<file path="src/rtl/clock_pkg.sv">
// -----------------------------------------------------------------------------
// clock_pkg
// Shared constants for the digital-clock time-keeping core.
//   - BCD range limits for seconds, minutes and hours (24- and 12-hour)
//   - FSM state encoding (RUN / SET)
//   - bcd2_next(): next value of a packed 2-digit BCD counter
// -----------------------------------------------------------------------------
package clock_pkg;

  localparam logic [7:0] SEC_MAX    = 8'h59;
  localparam logic [7:0] MIN_MAX    = 8'h59;
  localparam logic [7:0] HOUR_MAX24 = 8'h23;
  localparam logic [7:0] HOUR_MAX12 = 8'h12;
  localparam logic [7:0] HOUR_MIN12 = 8'h01;

  localparam logic [0:0] ST_RUN = 1'b0;
  localparam logic [0:0] ST_SET = 1'b1;

  // Step a packed BCD pair (high nibble = tens) by one, wrapping max -> min.
  // Only legal digits are ever produced as long as the input is legal.
  function automatic logic [7:0] bcd2_next(input logic [7:0] value,
                                           input logic [7:0] max_val,
                                           input logic [7:0] min_val);
    logic [7:0] nxt;
    if (value == max_val)
      nxt = min_val;
    else if (value[3:0] == 4'd9)
      nxt = {value[7:4] + 4'd1, 4'd0};
    else
      nxt = {value[7:4], value[3:0] + 4'd1};
    return nxt;
  endfunction

endpackage

</file>
<file path="src/rtl/bcd2_counter.sv">
// -----------------------------------------------------------------------------
// bcd2_counter
// Two-digit packed BCD counter with configurable range.
// Parameters:
//   MAX     - last value before wrapping (BCD)
//   MIN     - value loaded on wrap (BCD)
//   RST_VAL - value loaded on reset or clear (BCD)
// Ports:
//   clk    in   system clock
//   reset  in   synchronous, active-high reset (loads RST_VAL)
//   clear  in   synchronous load of RST_VAL (lower priority than reset)
//   inc    in   advance by one on this edge
//   value  out  current count, packed BCD
//   wrap   out  combinational: inc is high and value is at MAX, so the next
//               stage can advance on the same edge (no ripple delay)
// -----------------------------------------------------------------------------
module bcd2_counter #(
  parameter logic [7:0] MAX     = 8'h59,
  parameter logic [7:0] MIN     = 8'h00,
  parameter logic [7:0] RST_VAL = 8'h00
) (
  input  logic       clk,
  input  logic       reset,
  input  logic       clear,
  input  logic       inc,
  output logic [7:0] value,
  output logic       wrap
);
  import clock_pkg::*;

  assign wrap = inc && (value == MAX);

  // NOTE: sequential state uses non-blocking assignments so every flop
  // samples pre-edge values regardless of statement order.
  always_ff @(posedge clk) begin
    if (reset || clear)
      value <= RST_VAL;
    else if (inc)
      value <= bcd2_next(value, MAX, MIN);
  end

endmodule

</file>
<file path="src/rtl/time_counter.sv">
// -----------------------------------------------------------------------------
// time_counter
// Time-keeping core of the digital clock: divides clk to a 1 Hz tick and keeps
// seconds/minutes/hours as packed 2-digit BCD. A SET mode lets push-buttons
// adjust minutes and hours.
// Build option: define TIME_COUNTER_HOUR12_EN for 12-hour mode with a PM flag;
// otherwise 24-hour mode with pm tied low.
// Parameters:
//   TICK_DIV - clk cycles per second tick (>= 2)
//   DB_BITS  - extra synchroniser stages beyond the first (1 = two-flop chain)
// Ports:
//   clk       in   system clock
//   reset     in   synchronous, active-high reset
//   run       in   1 = time advances, 0 = time frozen
//   set_mode  in   1 = SET state, 0 = RUN state (asynchronous level)
//   inc_min   in   button level, rising edge bumps minutes in SET
//   inc_hour  in   button level, rising edge bumps hours in SET
//   bcd_s     out  seconds BCD
//   bcd_m     out  minutes BCD
//   bcd_h     out  hours BCD
//   sec_tick  out  one-cycle pulse after each seconds advance
//   pm        out  PM indicator (12-hour build only)
// -----------------------------------------------------------------------------
module time_counter #(
  parameter int TICK_DIV = 100000000,
  parameter int DB_BITS  = 1
) (
  input  logic       clk,
  input  logic       reset,
  input  logic       run,
  input  logic       set_mode,
  input  logic       inc_min,
  input  logic       inc_hour,
  output logic [7:0] bcd_s,
  output logic [7:0] bcd_m,
  output logic [7:0] bcd_h,
  output logic       sec_tick,
  output logic       pm
);
  import clock_pkg::*;

  localparam int            PW       = $clog2(TICK_DIV);
  localparam logic [PW-1:0] PRE_LAST = PW'(TICK_DIV - 1);

`ifdef TIME_COUNTER_HOUR12_EN
  localparam logic [7:0] H_MAX   = HOUR_MAX12;
  localparam logic [7:0] H_MIN   = HOUR_MIN12;
  localparam logic [7:0] H_RST   = HOUR_MAX12;
  // 11 -> 12 is the only hour step that flips AM/PM.
  localparam logic [7:0] H_FLIP  = 8'h11;
`else
  localparam logic [7:0] H_MAX   = HOUR_MAX24;
  localparam logic [7:0] H_MIN   = 8'h00;
  localparam logic [7:0] H_RST   = 8'h00;
`endif

  // Input synchroniser: bit 2 = set_mode, bit 1 = inc_hour, bit 0 = inc_min.
  logic [2:0]    sync_q [DB_BITS+1];
  logic          set_sync, hour_sync, min_sync;
  logic          min_prev, hour_prev;
  logic [0:0]    state;
  logic [PW-1:0] prescaler;
  logic          in_set, tick, min_edge, hour_edge;
  logic          s_inc, m_inc, h_inc;
  logic          s_wrap, m_wrap, h_wrap_unused;

  always_ff @(posedge clk) begin
    if (reset) begin
      for (int i = 0; i <= DB_BITS; i++) sync_q[i] <= '0;
    end else begin
      sync_q[0] <= {set_mode, inc_hour, inc_min};
      for (int i = 1; i <= DB_BITS; i++) sync_q[i] <= sync_q[i-1];
    end
  end

  assign {set_sync, hour_sync, min_sync} = sync_q[DB_BITS];

  assign in_set    = (state == ST_SET);
  // Edges are only honoured in SET; presses seen in RUN are dropped.
  assign min_edge  = min_sync  & ~min_prev;
  assign hour_edge = hour_sync & ~hour_prev;

  // A pending SET entry (set_sync already high, state still RUN) suppresses
  // the tick so a terminal count on that edge cannot advance seconds.
  assign tick  = run && !in_set && !set_sync && (prescaler == PRE_LAST);

  assign s_inc = tick;
  assign m_inc = in_set ? min_edge  : s_wrap;
  assign h_inc = in_set ? hour_edge : m_wrap;

  always_ff @(posedge clk) begin
    if (reset) begin
      state     <= ST_RUN;
      prescaler <= '0;
      sec_tick  <= 1'b0;
      min_prev  <= 1'b0;
      hour_prev <= 1'b0;
    end else begin
      state     <= set_sync ? ST_SET : ST_RUN;
      min_prev  <= min_sync;
      hour_prev <= hour_sync;
      sec_tick  <= tick;
      if (in_set || tick)
        prescaler <= '0;
      else if (run && !set_sync)
        prescaler <= prescaler + PW'(1);
    end
  end

  bcd2_counter #(.MAX(SEC_MAX), .MIN(8'h00), .RST_VAL(8'h00)) u_sec (
    .clk   (clk),
    .reset (reset),
    .clear (in_set),
    .inc   (s_inc),
    .value (bcd_s),
    .wrap  (s_wrap)
  );

  bcd2_counter #(.MAX(MIN_MAX), .MIN(8'h00), .RST_VAL(8'h00)) u_min (
    .clk   (clk),
    .reset (reset),
    .clear (1'b0),
    .inc   (m_inc),
    .value (bcd_m),
    .wrap  (m_wrap)
  );

  bcd2_counter #(.MAX(H_MAX), .MIN(H_MIN), .RST_VAL(H_RST)) u_hour (
    .clk   (clk),
    .reset (reset),
    .clear (1'b0),
    .inc   (h_inc),
    .value (bcd_h),
    .wrap  (h_wrap_unused)
  );

`ifdef TIME_COUNTER_HOUR12_EN
  always_ff @(posedge clk) begin
    if (reset)
      pm <= 1'b0;
    else if (h_inc && (bcd_h == H_FLIP))
      pm <= ~pm;
  end
`else
  assign pm = 1'b0;
`endif

endmodule

</file>
<file path="config.mk">
export PLATFORM = ihp-sg13g2
export DESIGN_NAME = time_counter
export DESIGN_NICKNAME = d
export VERILOG_FILES = /design/src/rtl/clock_pkg.sv /design/src/rtl/bcd2_counter.sv /design/src/rtl/time_counter.sv
export SDC_FILE = /design/constraint.sdc
export NUM_CORES = 1
export LEC_CHECK = 0
export BUFFER_PORTS_ARGS = -buffer_cell sg13g2_buf_2
export CAP_MARGIN = 20
export CORE_AREA = 20 20 134 137
export CTS_CLUSTER_DIAMETER = 60
export DETAILED_ROUTE_END_ITERATION = 10
export DIE_AREA = 0 0 154 157
export PLACE_DENSITY_LB_ADDON = 0.15
export SLEW_MARGIN = 20
export SYNTH_ARGS = -nofsm -noshare
export SYNTH_HDL_FRONTEND = slang
export SYNTH_SLANG_ARGS = --single-unit
</file>
<file path="constraint.sdc">
create_clock -name clk -period 1.7 [get_ports clk]
set_input_delay 0.17 -clock clk [delete_from_list [all_inputs] [get_ports clk]]
set_output_delay 0.17 -clock clk [all_outputs]
set_load 0.05 [all_outputs]
</file>
== After elaboration in Yosys (flattened, before gate mapping) ==
Memories as Yosys holds them, arrays and structs flattened.
Index checks and enable logic that the tools add are counted.

* Register bits after elaboration: 55
* Memories: 1
* RAM bits: 6
* Bits of input ports: 6

* Add/subtract/negate cells: 7
* Bitwise gates (word level): 6
* Muxes and demuxes: 14
* Reductions and logical operators: 17
* Equality and inequality tests: 7

{| class="wikitable"
|+ Memory list
! memory !! depth !! bits a word !! rd ports !! clocked after memory_dff !! write ports !! line !! text
|-
| sync_q || 2 || 3 || 2 || 0 || 2 || time_counter.sv:58 || <nowiki>logic [2:0] sync_q [DB_BITS+1];</nowiki>
|}

{| class="wikitable"
|+ Operators with widths
! kind !! count
|-
| 8-bit 2-to-1 mux || 6
|-
| 27-bit by 1-bit adder with 27-bit output, second input constant || 1
|-
| 27-bit == test, second input constant || 1
|-
| 4-bit by 1-bit adder with 4-bit output, second input constant || 6
|-
| 8-bit by 7-bit == test with 1-bit output, second input constant || 2
|-
| 4-bit == test, second input constant || 3
|-
| 8-bit by 6-bit == test with 1-bit output, second input constant || 1
|-
| 1-bit logical AND || 6
|-
| 1-bit 2-to-1 mux || 6
|-
| 3-bit 2-to-1 mux || 2
|-
| 2-bit AND reduction || 3
|-
| 2-bit nonzero test || 3
|-
| 1-bit AND || 2
|-
| 1-bit logical NOT || 2
|-
| 1-bit logical OR || 2
|-
| 1-bit NOT || 2
|-
| 1-bit bitwise OR || 2
|-
| 2-bit OR reduction || 1
|}

== Depth between registers and ports, before layout ==
Gate-level depths: netlist of the first run.

* Word-level depth: 9
* Mapped depth: 7
* Depth with buffers taken out: 6

== Cells and area by module ==
From an unflattened synthesis of the first run, not the netlist that was laid out.

* Cells, all modules: 334
* Area, all modules: 5686.3 um^2

{| class="wikitable"
|+ By module, submodules not included
! module !! cells each !! area an instance (um^2) !! instances !! sequential area each (um^2)
|-
| time_counter || 187 || 3305.8 || 1 || 1812.6
|-
| bcd2_counter at u_min ... || 47 || 762.0 || 2 || 391.9
|-
| bcd2_counter at u_hour || 53 || 856.4 || 1 || 391.9
|}

== Worst setup path after synthesis of the first run ==
Ideal clock, no wire load.

* Path kind: register to register
* Start point: register u_sec.value[3]
* End point: register u_hour.value[6]
* Period minus slack after synthesis: 1404 ps
* Cell stages (with the launch flop): 7
* Path buffers: 0
* Path slack: 296 ps
* Data arrival time: 1286 ps
* Required time: 1582 ps
* Cells stage by stage: dfrbpq_1 -> nor2b_1 -> and4_1 -> and3_1 -> a21o_2 -> nand4_1 -> mux2_1

* Cells in the longest elaborated chain, start to end: 6

{| class="wikitable"
|+ RTL lines
! element !! line !! text
|-
| start, declared || bcd2_counter.sv:26 || <nowiki>output logic [7:0] value,</nowiki>
|-
| start signal, assigned || bcd2_counter.sv:39 || <nowiki>value <= bcd2_next(value, MAX, MIN);</nowiki>
|-
| 8-bit by 7-bit == test with 1-bit output || bcd2_counter.sv:31 || <nowiki>assign wrap = inc && (value == MAX);</nowiki>
|-
| 1-bit logical AND || bcd2_counter.sv:31 ||
|-
| 1-bit 2-to-1 mux || time_counter.sv:88 || <nowiki>assign m_inc = in_set ? min_edge : s_wrap;</nowiki>
|-
| 1-bit logical AND || bcd2_counter.sv:31 ||
|-
| 1-bit 2-to-1 mux || time_counter.sv:89 || <nowiki>assign h_inc = in_set ? hour_edge : m_wrap;</nowiki>
|-
| 2-bit AND reduction (no source line) || - ||
|-
| end signal, assigned || bcd2_counter.sv:39 ||
|-
| end, declared || bcd2_counter.sv:26 ||
|}

No other way between the ends.
A chain may end at the register's enable or synchronous reset.

== Worst setup path after layout of the first run ==
* Start point: register prescaler[12]
* End point: register u_sec.value[3]

* Cells in the longest elaborated chain, start to end: 2

{| class="wikitable"
|+ RTL lines
! element !! line !! text
|-
| start, declared || time_counter.sv:62 || <nowiki>logic [PW-1:0] prescaler;</nowiki>
|-
| start signal, assigned || time_counter.sv:106 || <nowiki>prescaler <= prescaler + PW'(1);</nowiki>
|-
| 27-bit == test || time_counter.sv:85 || <nowiki>assign tick = run && !in_set && !set_sync && (prescaler == PRE_LAST);</nowiki>
|-
| 1-bit logical AND || time_counter.sv:85 ||
|}

No other way between the ends.

==> results of run 1 <==
## flip-flops by register name, summed over array words and instances (netlist names)
register,count
sync_q,6
hour_prev,1
prescaler,27
u_sec.value,8
in_set,1
sec_tick,1
u_min.value,8
min_prev,1
u_hour.value,8
## Yosys cell counts (all sizes together)
cell type,instances,share of area (%)
a21oi,13,2.3
nand3b,2,0.45
a21o,5,1.2
tielo,1,0.13
or3,1,0.22
buf,12,1.8
nor2b,27,4.3
nand4,17,3.3
nand3,15,2.4
nand2,11,1.4
or2,5,0.80
xnor2,19,4.9
and3,3,0.67
xor2,12,3.1
or4,2,0.51
dfrbpq,61,53
and2,3,0.48
tiehi,1,0.13
nand2b,7,1.1
nor2,54,6.9
a22oi,1,0.19
nor3,12,2.2
inv,17,1.6
and4,7,1.8
nor4,9,2.3
o21ai,11,1.8
mux2,5,1.6
## final cells by class
cell class | instances | area share, %
clock buffer | 17 | 5.70
clock inverter | 3 | 0.238
inverter | 17 | 1.35
multi-input combinational | 241 | 36.1
sequential | 61 | 43.5
tie | 62 | 6.55
timing repair buffer | 51 | 6.57
## timing repair
action | CTS | global route
endpoints found under the setup margin | 0 | 4
hold endpoints to repair | 3 | 0
setup buffers | 0 | 3
hold buffers | 3 | 0
## metrics by stage
stage	setup WS (ns)	util [%]	power (W)	hold slack (ns)	area (sq um)
finish	0.211	53.3	0.00313	0.120	6870
global route	0.0293	53.3	0.00324	0.108	6870
CTS	0.133	53.1	0.00317	0.111	6850
detailed placement	0.151	49.6	0.00204	0.248	6400
global placement	0.209	49.6	0.00204	0.249	6400
floorplan	0.296	-	0.00203	0.246	6110
## worst min-delay path, stage by stage
cell,delay (ns)
buf_2,0.09
nor2b_1,0.04
mux2_1,0.11
## cells by family after synthesis
| group | after synthesis | synth area share [%] |
|---|---|---|
| other | 2 | 0.256 |
| xor gates and xnor gates | 31 | 7.92 |
| AOI/OAI and AO/OA | 30 | 5.40 |
| and+or+nand+nor | 175 | 28.8 |
| muxes | 5 | 1.60 |
| buffers and inverters | 29 | 3.39 |
| DFF | 61 | 52.6 |
## metal layers
metal | vias to the layer above | global-route usage (%)
Metal5 | - | 0
Metal3 | 19 | 9.31
Metal2 | 1053 | 12.0
Metal4 | 0 | 0
Metal1 | 1355 | -
## power groups by stage
stage	clock, W	combinational, W	sequential, W
floorplan	0	0.0000469	0.00198
global placement	0	0.0000594	0.00198
detailed placement	0	0.0000594	0.00198
CTS	0.00114	0.0000639	0.00196
global route	0.00120	0.0000743	0.00196
finish	0.00111	0.0000647	0.00196
## worst max path at each step
| stage | from | end | slack [ns] | cells past startpoint |
|---|---|---|---|---|
| finish | prescaler[12]$_SDFFE_PP0P_ | u_sec.value[3]$_SDFFE_PP0P_ | 0.21 | 7 |
| global route | prescaler[12]$_SDFFE_PP0P_ | u_sec.value[3]$_SDFFE_PP0P_ | 0.03 | 7 |
| CTS | prescaler[4]$_SDFFE_PP0P_ | u_sec.value[3]$_SDFFE_PP0P_ | 0.13 | 7 |
| detailed placement | prescaler[4]$_SDFFE_PP0P_ | u_sec.value[3]$_SDFFE_PP0P_ | 0.15 | 7 |
| global placement | prescaler[4]$_SDFFE_PP0P_ | u_sec.value[3]$_SDFFE_PP0P_ | 0.21 | 7 |
| floorplan | u_sec.value[3]$_SDFFE_PP0P_ | u_hour.value[6]$_SDFFE_PP0P_ | 0.30 | 6 |
==> tab_implementation.tex, run 1 <==
\begin{tabular}{lr}
\hline
Metric & Value \\
\hline
\multicolumn{2}{l}{\textbf{Power}} \\
Leakage power total & about 400 nW \\
Comb power frac & under 10\% \\
Switching part of the total & between 10 and 15\% \\
Psw & 0.000444 W \\
Sequential fraction of design power & 62.6\% \\
Power density over the cells & 456 nW/um\^{}2 \\
Worst ir drop on vdd & between 7 and 8 mV \\
Clock group share of total power & 35.4\% \\
Int Power & 0.00269 W \\
\multicolumn{2}{l}{\textbf{Final layout}} \\
Fill cell instance count of the final layout & about 750 \\
Area occupied by registers & around 3000 sq um \\
Total Nets Final & approximately 460 \\
Post-route insts no fill & around 450 \\
Commonest non-fill, non-tap cells in the layout & dfrbpq\_1, tiehi, nor2\_1, buf\_2, nor2b\_1 \\
Area occupied by multi-input gates & between 2000 and 2500 sq um \\
Growth of design area from synthesis to finish & 21.1\% \\
Proportion of layout cells with a drive suffix above 1 & 12.8\% \\
Antenna cell count & 0 \\
\multicolumn{2}{l}{\textbf{Clocking}} \\
Cell chosen for the clock root & buf\_4 \\
TritonCTS clock tree & built \\
TritonCTS sink count & 61 \\
Post-cts gate resize count & 0 \\
Clock transition time at the flip-flop clock pins of the worst setup and hold paths & approximately 0.030 ns \\
Inserted Clock Buffers & 17 \\
Maximum buffer depth of the clock tree & 2 \\
Clock insertion delay at the later pin of the skew report & approximately 0.33 ns \\
CTS H-Tree Depth & 4 \\
\multicolumn{2}{l}{\textbf{Floorplanning}} \\
Row count & 30 \\
Tap cells & 0 \\
Effective utilization at floorplan & between 40\% and 50\% \\
I/O pin total & 32 \\
Die Outline Area & 24200 sq um \\
Core outline area & between 10000 and 15000 sq um \\
Overall die width & approximately 150 um \\
Die outline height & 157 um \\
\multicolumn{2}{l}{\textbf{Synthesis}} \\
Netlist cell types & 35 \\
Register bit count reported by yosys & 61 \\
Syn avg cell area & 17.1 sq um \\
Cell area after technology mapping & between 5000 and 6000 sq um \\
Number of synthesis warnings & 1 \\
Post-synthesis instance total & 333 \\
Sequential share of the synthesized area & a little over half \\
\multicolumn{2}{l}{\textbf{Setup path}} \\
Worst flop-to-flop path startpoint & prescaler[12]\$\_SDFFE\_PP0P\_ \\
Worst reg-to-reg setup slack & 0.21 ns \\
Number of buffers and inverters on the critical path & 1 \\
Cells traversed along the worst timing path & or2\_1 -> nor4\_1 -> nand4\_1 -> buf\_1 -> or2\_1 -> o21ai\_1 -> a21oi\_1 \\
Worst Setup Path Type & flip-flop to flip-flop \\
Max incr delay on CP & roughly 0.26 ns \\
R2r worst-path depth & 7 \\
Critical path startpoint category & flip-flop \\
Endpoint class of the critical path & flip-flop \\
Critical-path cell with the highest stage delay & nor4\_1 \\
Reg-to-Reg End & u\_sec.value[3]\$\_SDFFE\_PP0P\_ \\
Required time reported for the critical path endpoint & $\sim$1.9 ns \\
Data arrival at the endpoint of the critical path & around 1.7 ns \\
Most used cell along the critical path & or2\_1 \\
Crit Path Max Fanout & 8 \\
Largest delay contributor family on the critical path & simple AND/OR/NAND/NOR gates \\
\multicolumn{2}{l}{\textbf{Timing}} \\
Clock period minus worst slack & roughly 1.5 ns \\
Max Clock Skew & 0.00603 ns \\
Setup repair after global routing missed its margin & false \\
Slew at the pin closest to its max-slew limit & about 0.33 ns \\
Maximum operating frequency & 0.672 GHz \\
Final TNS setup & 0 ns \\
Final hold viol count & 0 \\
Final setup violation count & 0 \\
Max-slew violation total from the final report & 0 \\
Relative slew slack & approximately 87\% \\
Final Cycle Share & around 90\% \\
Number of max-fanout violations in the final report & 1 \\
\multicolumn{2}{l}{\textbf{Routing}} \\
WL per Instance & 19.1 um \\
Highest routed layer & Metal4 \\
Amount of wire on Metal3 after detailed routing & about 4200 um \\
WL Metal2 & roughly 4400 um \\
Average via count per standard cell & 5.37 \\
Via count & 2427 \\
Pre-Repair DR Iteration Count & 4 \\
Remaining antenna violation count after routing & 0 \\
Drt initial violations & between 40 and 50 \\
Amount of wire on Metal4 after detailed routing & roughly 77 um \\
Final routed DRC violation total & 0 \\
Wire length after detailed routing & 8650 um \\
\multicolumn{2}{l}{\textbf{GRT}} \\
Total routing resource utilization after global routing & 5.24\% \\
Vias in the first global route & $\sim$2500 \\
Pin count of the biggest net entering global routing & 17 \\
Number of antenna violations at the first check in global routing & 0 \\
Wire length of the first global-routing pass & between 10000 and 15000 um \\
Total congestion overflow after global routing & 0 \\
\multicolumn{2}{l}{\textbf{Outcome}} \\
Violations in the final reports & fanout limit \\
Status & finished, violations left \\
\multicolumn{2}{l}{\textbf{Hold path}} \\
Number of stages on the worst hold path & 3 \\
Min-Delay Path Class & primary input to flip-flop \\
Beginning of the worst hold path & reset \\
Sink of the worst hold path & u\_min.value[7]\$\_SDFFE\_PP0P\_ \\
\multicolumn{2}{l}{\textbf{Place}} \\
Number of buffers added on ports & 30 \\
Placed cell count & 426 \\
Routability congestion estimate & about 0.50 \\
HPWL reported at the end of detailed placement & 6580 um \\
\multicolumn{2}{l}{\textbf{Job}} \\
Maximum Capacitance Violations & 0 \\
\hline
\end{tabular}
No activity file was read; power rests on OpenSTA's default activity.
==> run 2: changes to the inputs <==
clock period = 1.3 ns   (was 1.7 ns; I/O delays follow)
==> tab_implementation.tex, run 2 (synthesis gave the netlist of run 1 again) <==
\begin{tabular}{lr}
\hline
Metric & Value \\
\hline
\multicolumn{2}{l}{\textbf{Clocking}} \\
Cell chosen for the clock root & buf\_4 (unchanged) \\
Inserted Clock Buffers & 17 (unchanged) \\
Clock insertion delay at the later pin of the skew report & 0.33 ns (about the same) \\
TritonCTS sink count & 61 (unchanged) \\
CTS H-Tree Depth & 4 (unchanged) \\
Clock transition time at the flip-flop clock pins of the worst setup and hold paths & 0.03 ns (about the same) \\
TritonCTS clock tree & built (unchanged) \\
Maximum buffer depth of the clock tree & 2 (unchanged) \\
\multicolumn{2}{l}{\textbf{Routing}} \\
Highest routed layer & Metal4 (unchanged) \\
Pre-Repair DR Iteration Count & 4 (unchanged) \\
Amount of wire on Metal3 after detailed routing & 3910 um (was 4180 um) \\
Wire length after detailed routing & 9970 um (was 8650 um) \\
Drt initial violations & 113 (was 49) \\
Via count & 2689 (was 2427) \\
Amount of wire on Metal4 after detailed routing & 262 um (was 77 um) \\
Remaining antenna violation count after routing & 0 (unchanged) \\
Average via count per standard cell & 5.20 (was 5.37) \\
WL Metal2 & 5800 um (was 4390 um) \\
WL per Instance & 19.3 um (was 19.1 um) \\
Final routed DRC violation total & 0 (unchanged) \\
\multicolumn{2}{l}{\textbf{Final layout}} \\
Area occupied by multi-input gates & 2700 sq um (was 2480 sq um) \\
Total Nets Final & 512 (was 457) \\
Growth of design area from synthesis to finish & 38.3\% (was 21.1\%) \\
Most flop-heavy register & prescaler (unchanged) \\
Most common cell after layout, fill and taps aside & buf\_1 \\
Core occupancy in the finished layout & 60.9\% (was 53.3\%) \\
Proportion of layout cells with a drive suffix above 1 & 25.3\% (was 12.8\%) \\
Post-route insts no fill & 517 (was 452) \\
Area occupied by registers & 3010 sq um (was 2990 sq um) \\
Fill cell instance count of the final layout & 680 (was 745) \\
Antenna cell count & 0 (unchanged) \\
Largest register FFs & 27 (unchanged) \\
Commonest non-fill, non-tap cells in the layout & buf\_1, tiehi, dfrbpq\_1, buf\_2, nor2\_1 (was dfrbpq\_1, tiehi, nor2\_1, buf\_2, nor2b\_1) \\
\multicolumn{2}{l}{\textbf{Timing}} \\
Setup repair after global routing missed its margin & true (was false) \\
Max-slew violation total from the final report & 0 (unchanged) \\
Setup slack after layout & -0.0724 ns (was 0.211 ns) \\
Final Cycle Share & 106\% (was 87.6\%) \\
Clock period minus worst slack & 1.37 ns (was 1.49 ns) \\
Maximum operating frequency & 0.729 GHz (was 0.672 GHz) \\
Final hold viol count & 0 (unchanged) \\
Final TNS setup & -1.30 ns (was 0 ns) \\
Final setup violation count & 38 (was 0) \\
Relative slew slack & 92.1\% (was 86.7\%) \\
Number of max-fanout violations in the final report & 1 (unchanged) \\
Max Clock Skew & 0.00282 ns (was 0.00603 ns) \\
Slew at the pin closest to its max-slew limit & 0.199 ns (was 0.335 ns) \\
\multicolumn{2}{l}{\textbf{Outcome}} \\
Status & finished, violations left (unchanged) \\
Violations in the final reports & fanout limit, setup timing (was fanout limit) \\
\multicolumn{2}{l}{\textbf{Place}} \\
Placed cell count & 472 (was 426) \\
Number of buffers added on ports & 30 (unchanged) \\
HPWL reported at the end of detailed placement & 7150 um (was 6580 um) \\
Routability congestion estimate & 0.468 (was 0.504) \\
\multicolumn{2}{l}{\textbf{Setup path}} \\
Number of buffers and inverters on the critical path & 3 (was 1) \\
Required time reported for the critical path endpoint & 1.50 ns (was 1.90 ns) \\
Largest delay contributor family on the critical path & simple AND/OR/NAND/NOR gates (unchanged) \\
Crit Path Max Fanout & 6 (was 8) \\
Data arrival at the endpoint of the critical path & 1.58 ns (was 1.69 ns) \\
Worst Setup Path Type & flip-flop to flip-flop (unchanged) \\
Critical path startpoint category & flip-flop (unchanged) \\
Max incr delay on CP & 0.19 ns (was 0.26 ns) \\
Endpoint class of the critical path & flip-flop (unchanged) \\
Critical-path cell with the highest stage delay & dfrbpq\_1 (was nor4\_1) \\
Cells traversed along the worst timing path & nand4\_1 -> nor4\_2 -> buf\_4 -> and3\_1 -> a21o\_2 -> buf\_2 -> buf\_8 -> a21oi\_2 -> nor3\_2 (was or2\_1 -> nor4\_1 -> nand4\_1 -> buf\_1 -> or2\_1 -> o21ai\_1 -> a21oi\_1) \\
\multicolumn{2}{l}{\textbf{Power}} \\
Power density over the cells & 544 nW/um\^{}2 (was 456 nW/um\^{}2) \\
Total Power Consumption & 0.00427 W (was 0.00313 W) \\
Leakage power total & 359 nW (was 402 nW) \\
Worst ir drop on vdd & 4.74 mV (was 7.89 mV) \\
\multicolumn{2}{l}{\textbf{Job}} \\
Maximum Capacitance Violations & 0 (unchanged) \\
\multicolumn{2}{l}{\textbf{GRT}} \\
Total congestion overflow after global routing & 0 (unchanged) \\
Total routing resource utilization after global routing & 5.83\% (was 5.24\%) \\
Number of antenna violations at the first check in global routing & 0 (unchanged) \\
Vias in the first global route & 2744 (was 2489) \\
Wire length of the first global-routing pass & 15900 um (was 14300 um) \\
Pin count of the biggest net entering global routing & 17 (unchanged) \\
\multicolumn{2}{l}{\textbf{Floorplanning}} \\
Effective utilization at floorplan & 44.0\% (unchanged) \\
Die outline height & 157 um (unchanged) \\
Tap cells & 0 (unchanged) \\
Die Outline Area & 24200 sq um (unchanged) \\
Row count & 30 (unchanged) \\
Core outline area & 12900 sq um (unchanged) \\
I/O pin total & 32 (unchanged) \\
Overall die width & 154 um (unchanged) \\
\multicolumn{2}{l}{\textbf{Hold path}} \\
Min-Delay Path Class & primary input to flip-flop (unchanged) \\
\hline
\end{tabular}
==> run 2: worst min-delay path: stages <==
cell and delay [ns]:
buf_2 0.10, nand2b_1 0.09, o21ai_1 0.05
==> run 2: cell type report <==
| class | instances | share of cell area (%) |
|---|---|---|
| clock buffer | 27 | 5.91 |
| clock inverter | 3 | 0.208 |
| inverter | 17 | 1.18 |
| multi-input combinational | 241 | 34.4 |
| sequential | 61 | 38.3 |
| tie | 62 | 5.73 |
| timing repair buffer | 106 | 14.3 |
==> run 2: what timing repair did <==
| item | CTS | global route |
|---|---|---|
| endpoints found under the hold margin | 3 | 0 |
| setup buffers | 3 | 9 |
| pin swaps | 28 | 27 |
| setup endpoints to repair | 42 | 45 |
| gates cloned | 0 | 0 |
| gates resized for setup | 30 | 37 |
| hold buffers | 3 | 0 |
==> run 2: report_power, final <==
group          internal (W)  switching, W  total [W]
Sequential          0.00256    0.00000597    0.00256
Clock               0.00102      0.000555    0.00157
Combinational     0.0000618     0.0000711   0.000133
Total               0.00364      0.000632    0.00427
==> run 2: routing by layer <==
| layer | global-route usage [%] | up-vias |
|---|---|---|
| Metal5 | 0 | - |
| Metal4 | 0.0974 | 0 |
| Metal3 | 8.65 | 62 |
| Metal2 | 15.5 | 1151 |
| Metal1 | - | 1476 |
==> run 2: final timing paths <==
path | startpoint | endpoint | slack [ns] | cells after the start
setup / recovery | prescaler[3]$_SDFFE_PP0P_ | u_hour.value[4]$_SDFFE_PP0P_ | -0.07 | 9
hold / removal | reset | u_min.value[6]$_SDFFE_PP0P_ | 0.06 | 3
setup reg to reg | prescaler[3]$_SDFFE_PP0P_ | u_hour.value[4]$_SDFFE_PP0P_ | -0.07 | 9
hold reg to reg | sync_q[0][2]$_SDFF_PP0_ | sync_q[0][5]$_SDFF_PP0_ | 0.26 | 1
==> run 2: stage by stage <==
step / setup WS [ns] / hold WS, ns / cell area (sq um)
2_1_floorplan: 0.000782 / 0.220 / 6130
3_3_place_gp: -0.0697 / 0.252 / 6790
3_5_place_dp: -0.0782 / 0.253 / 6790
4_1_cts: -0.0812 / 0.0562 / 7520
5_1_grt: -0.189 / 0.0558 / 7850
6_report: -0.0724 / 0.0616 / 7850
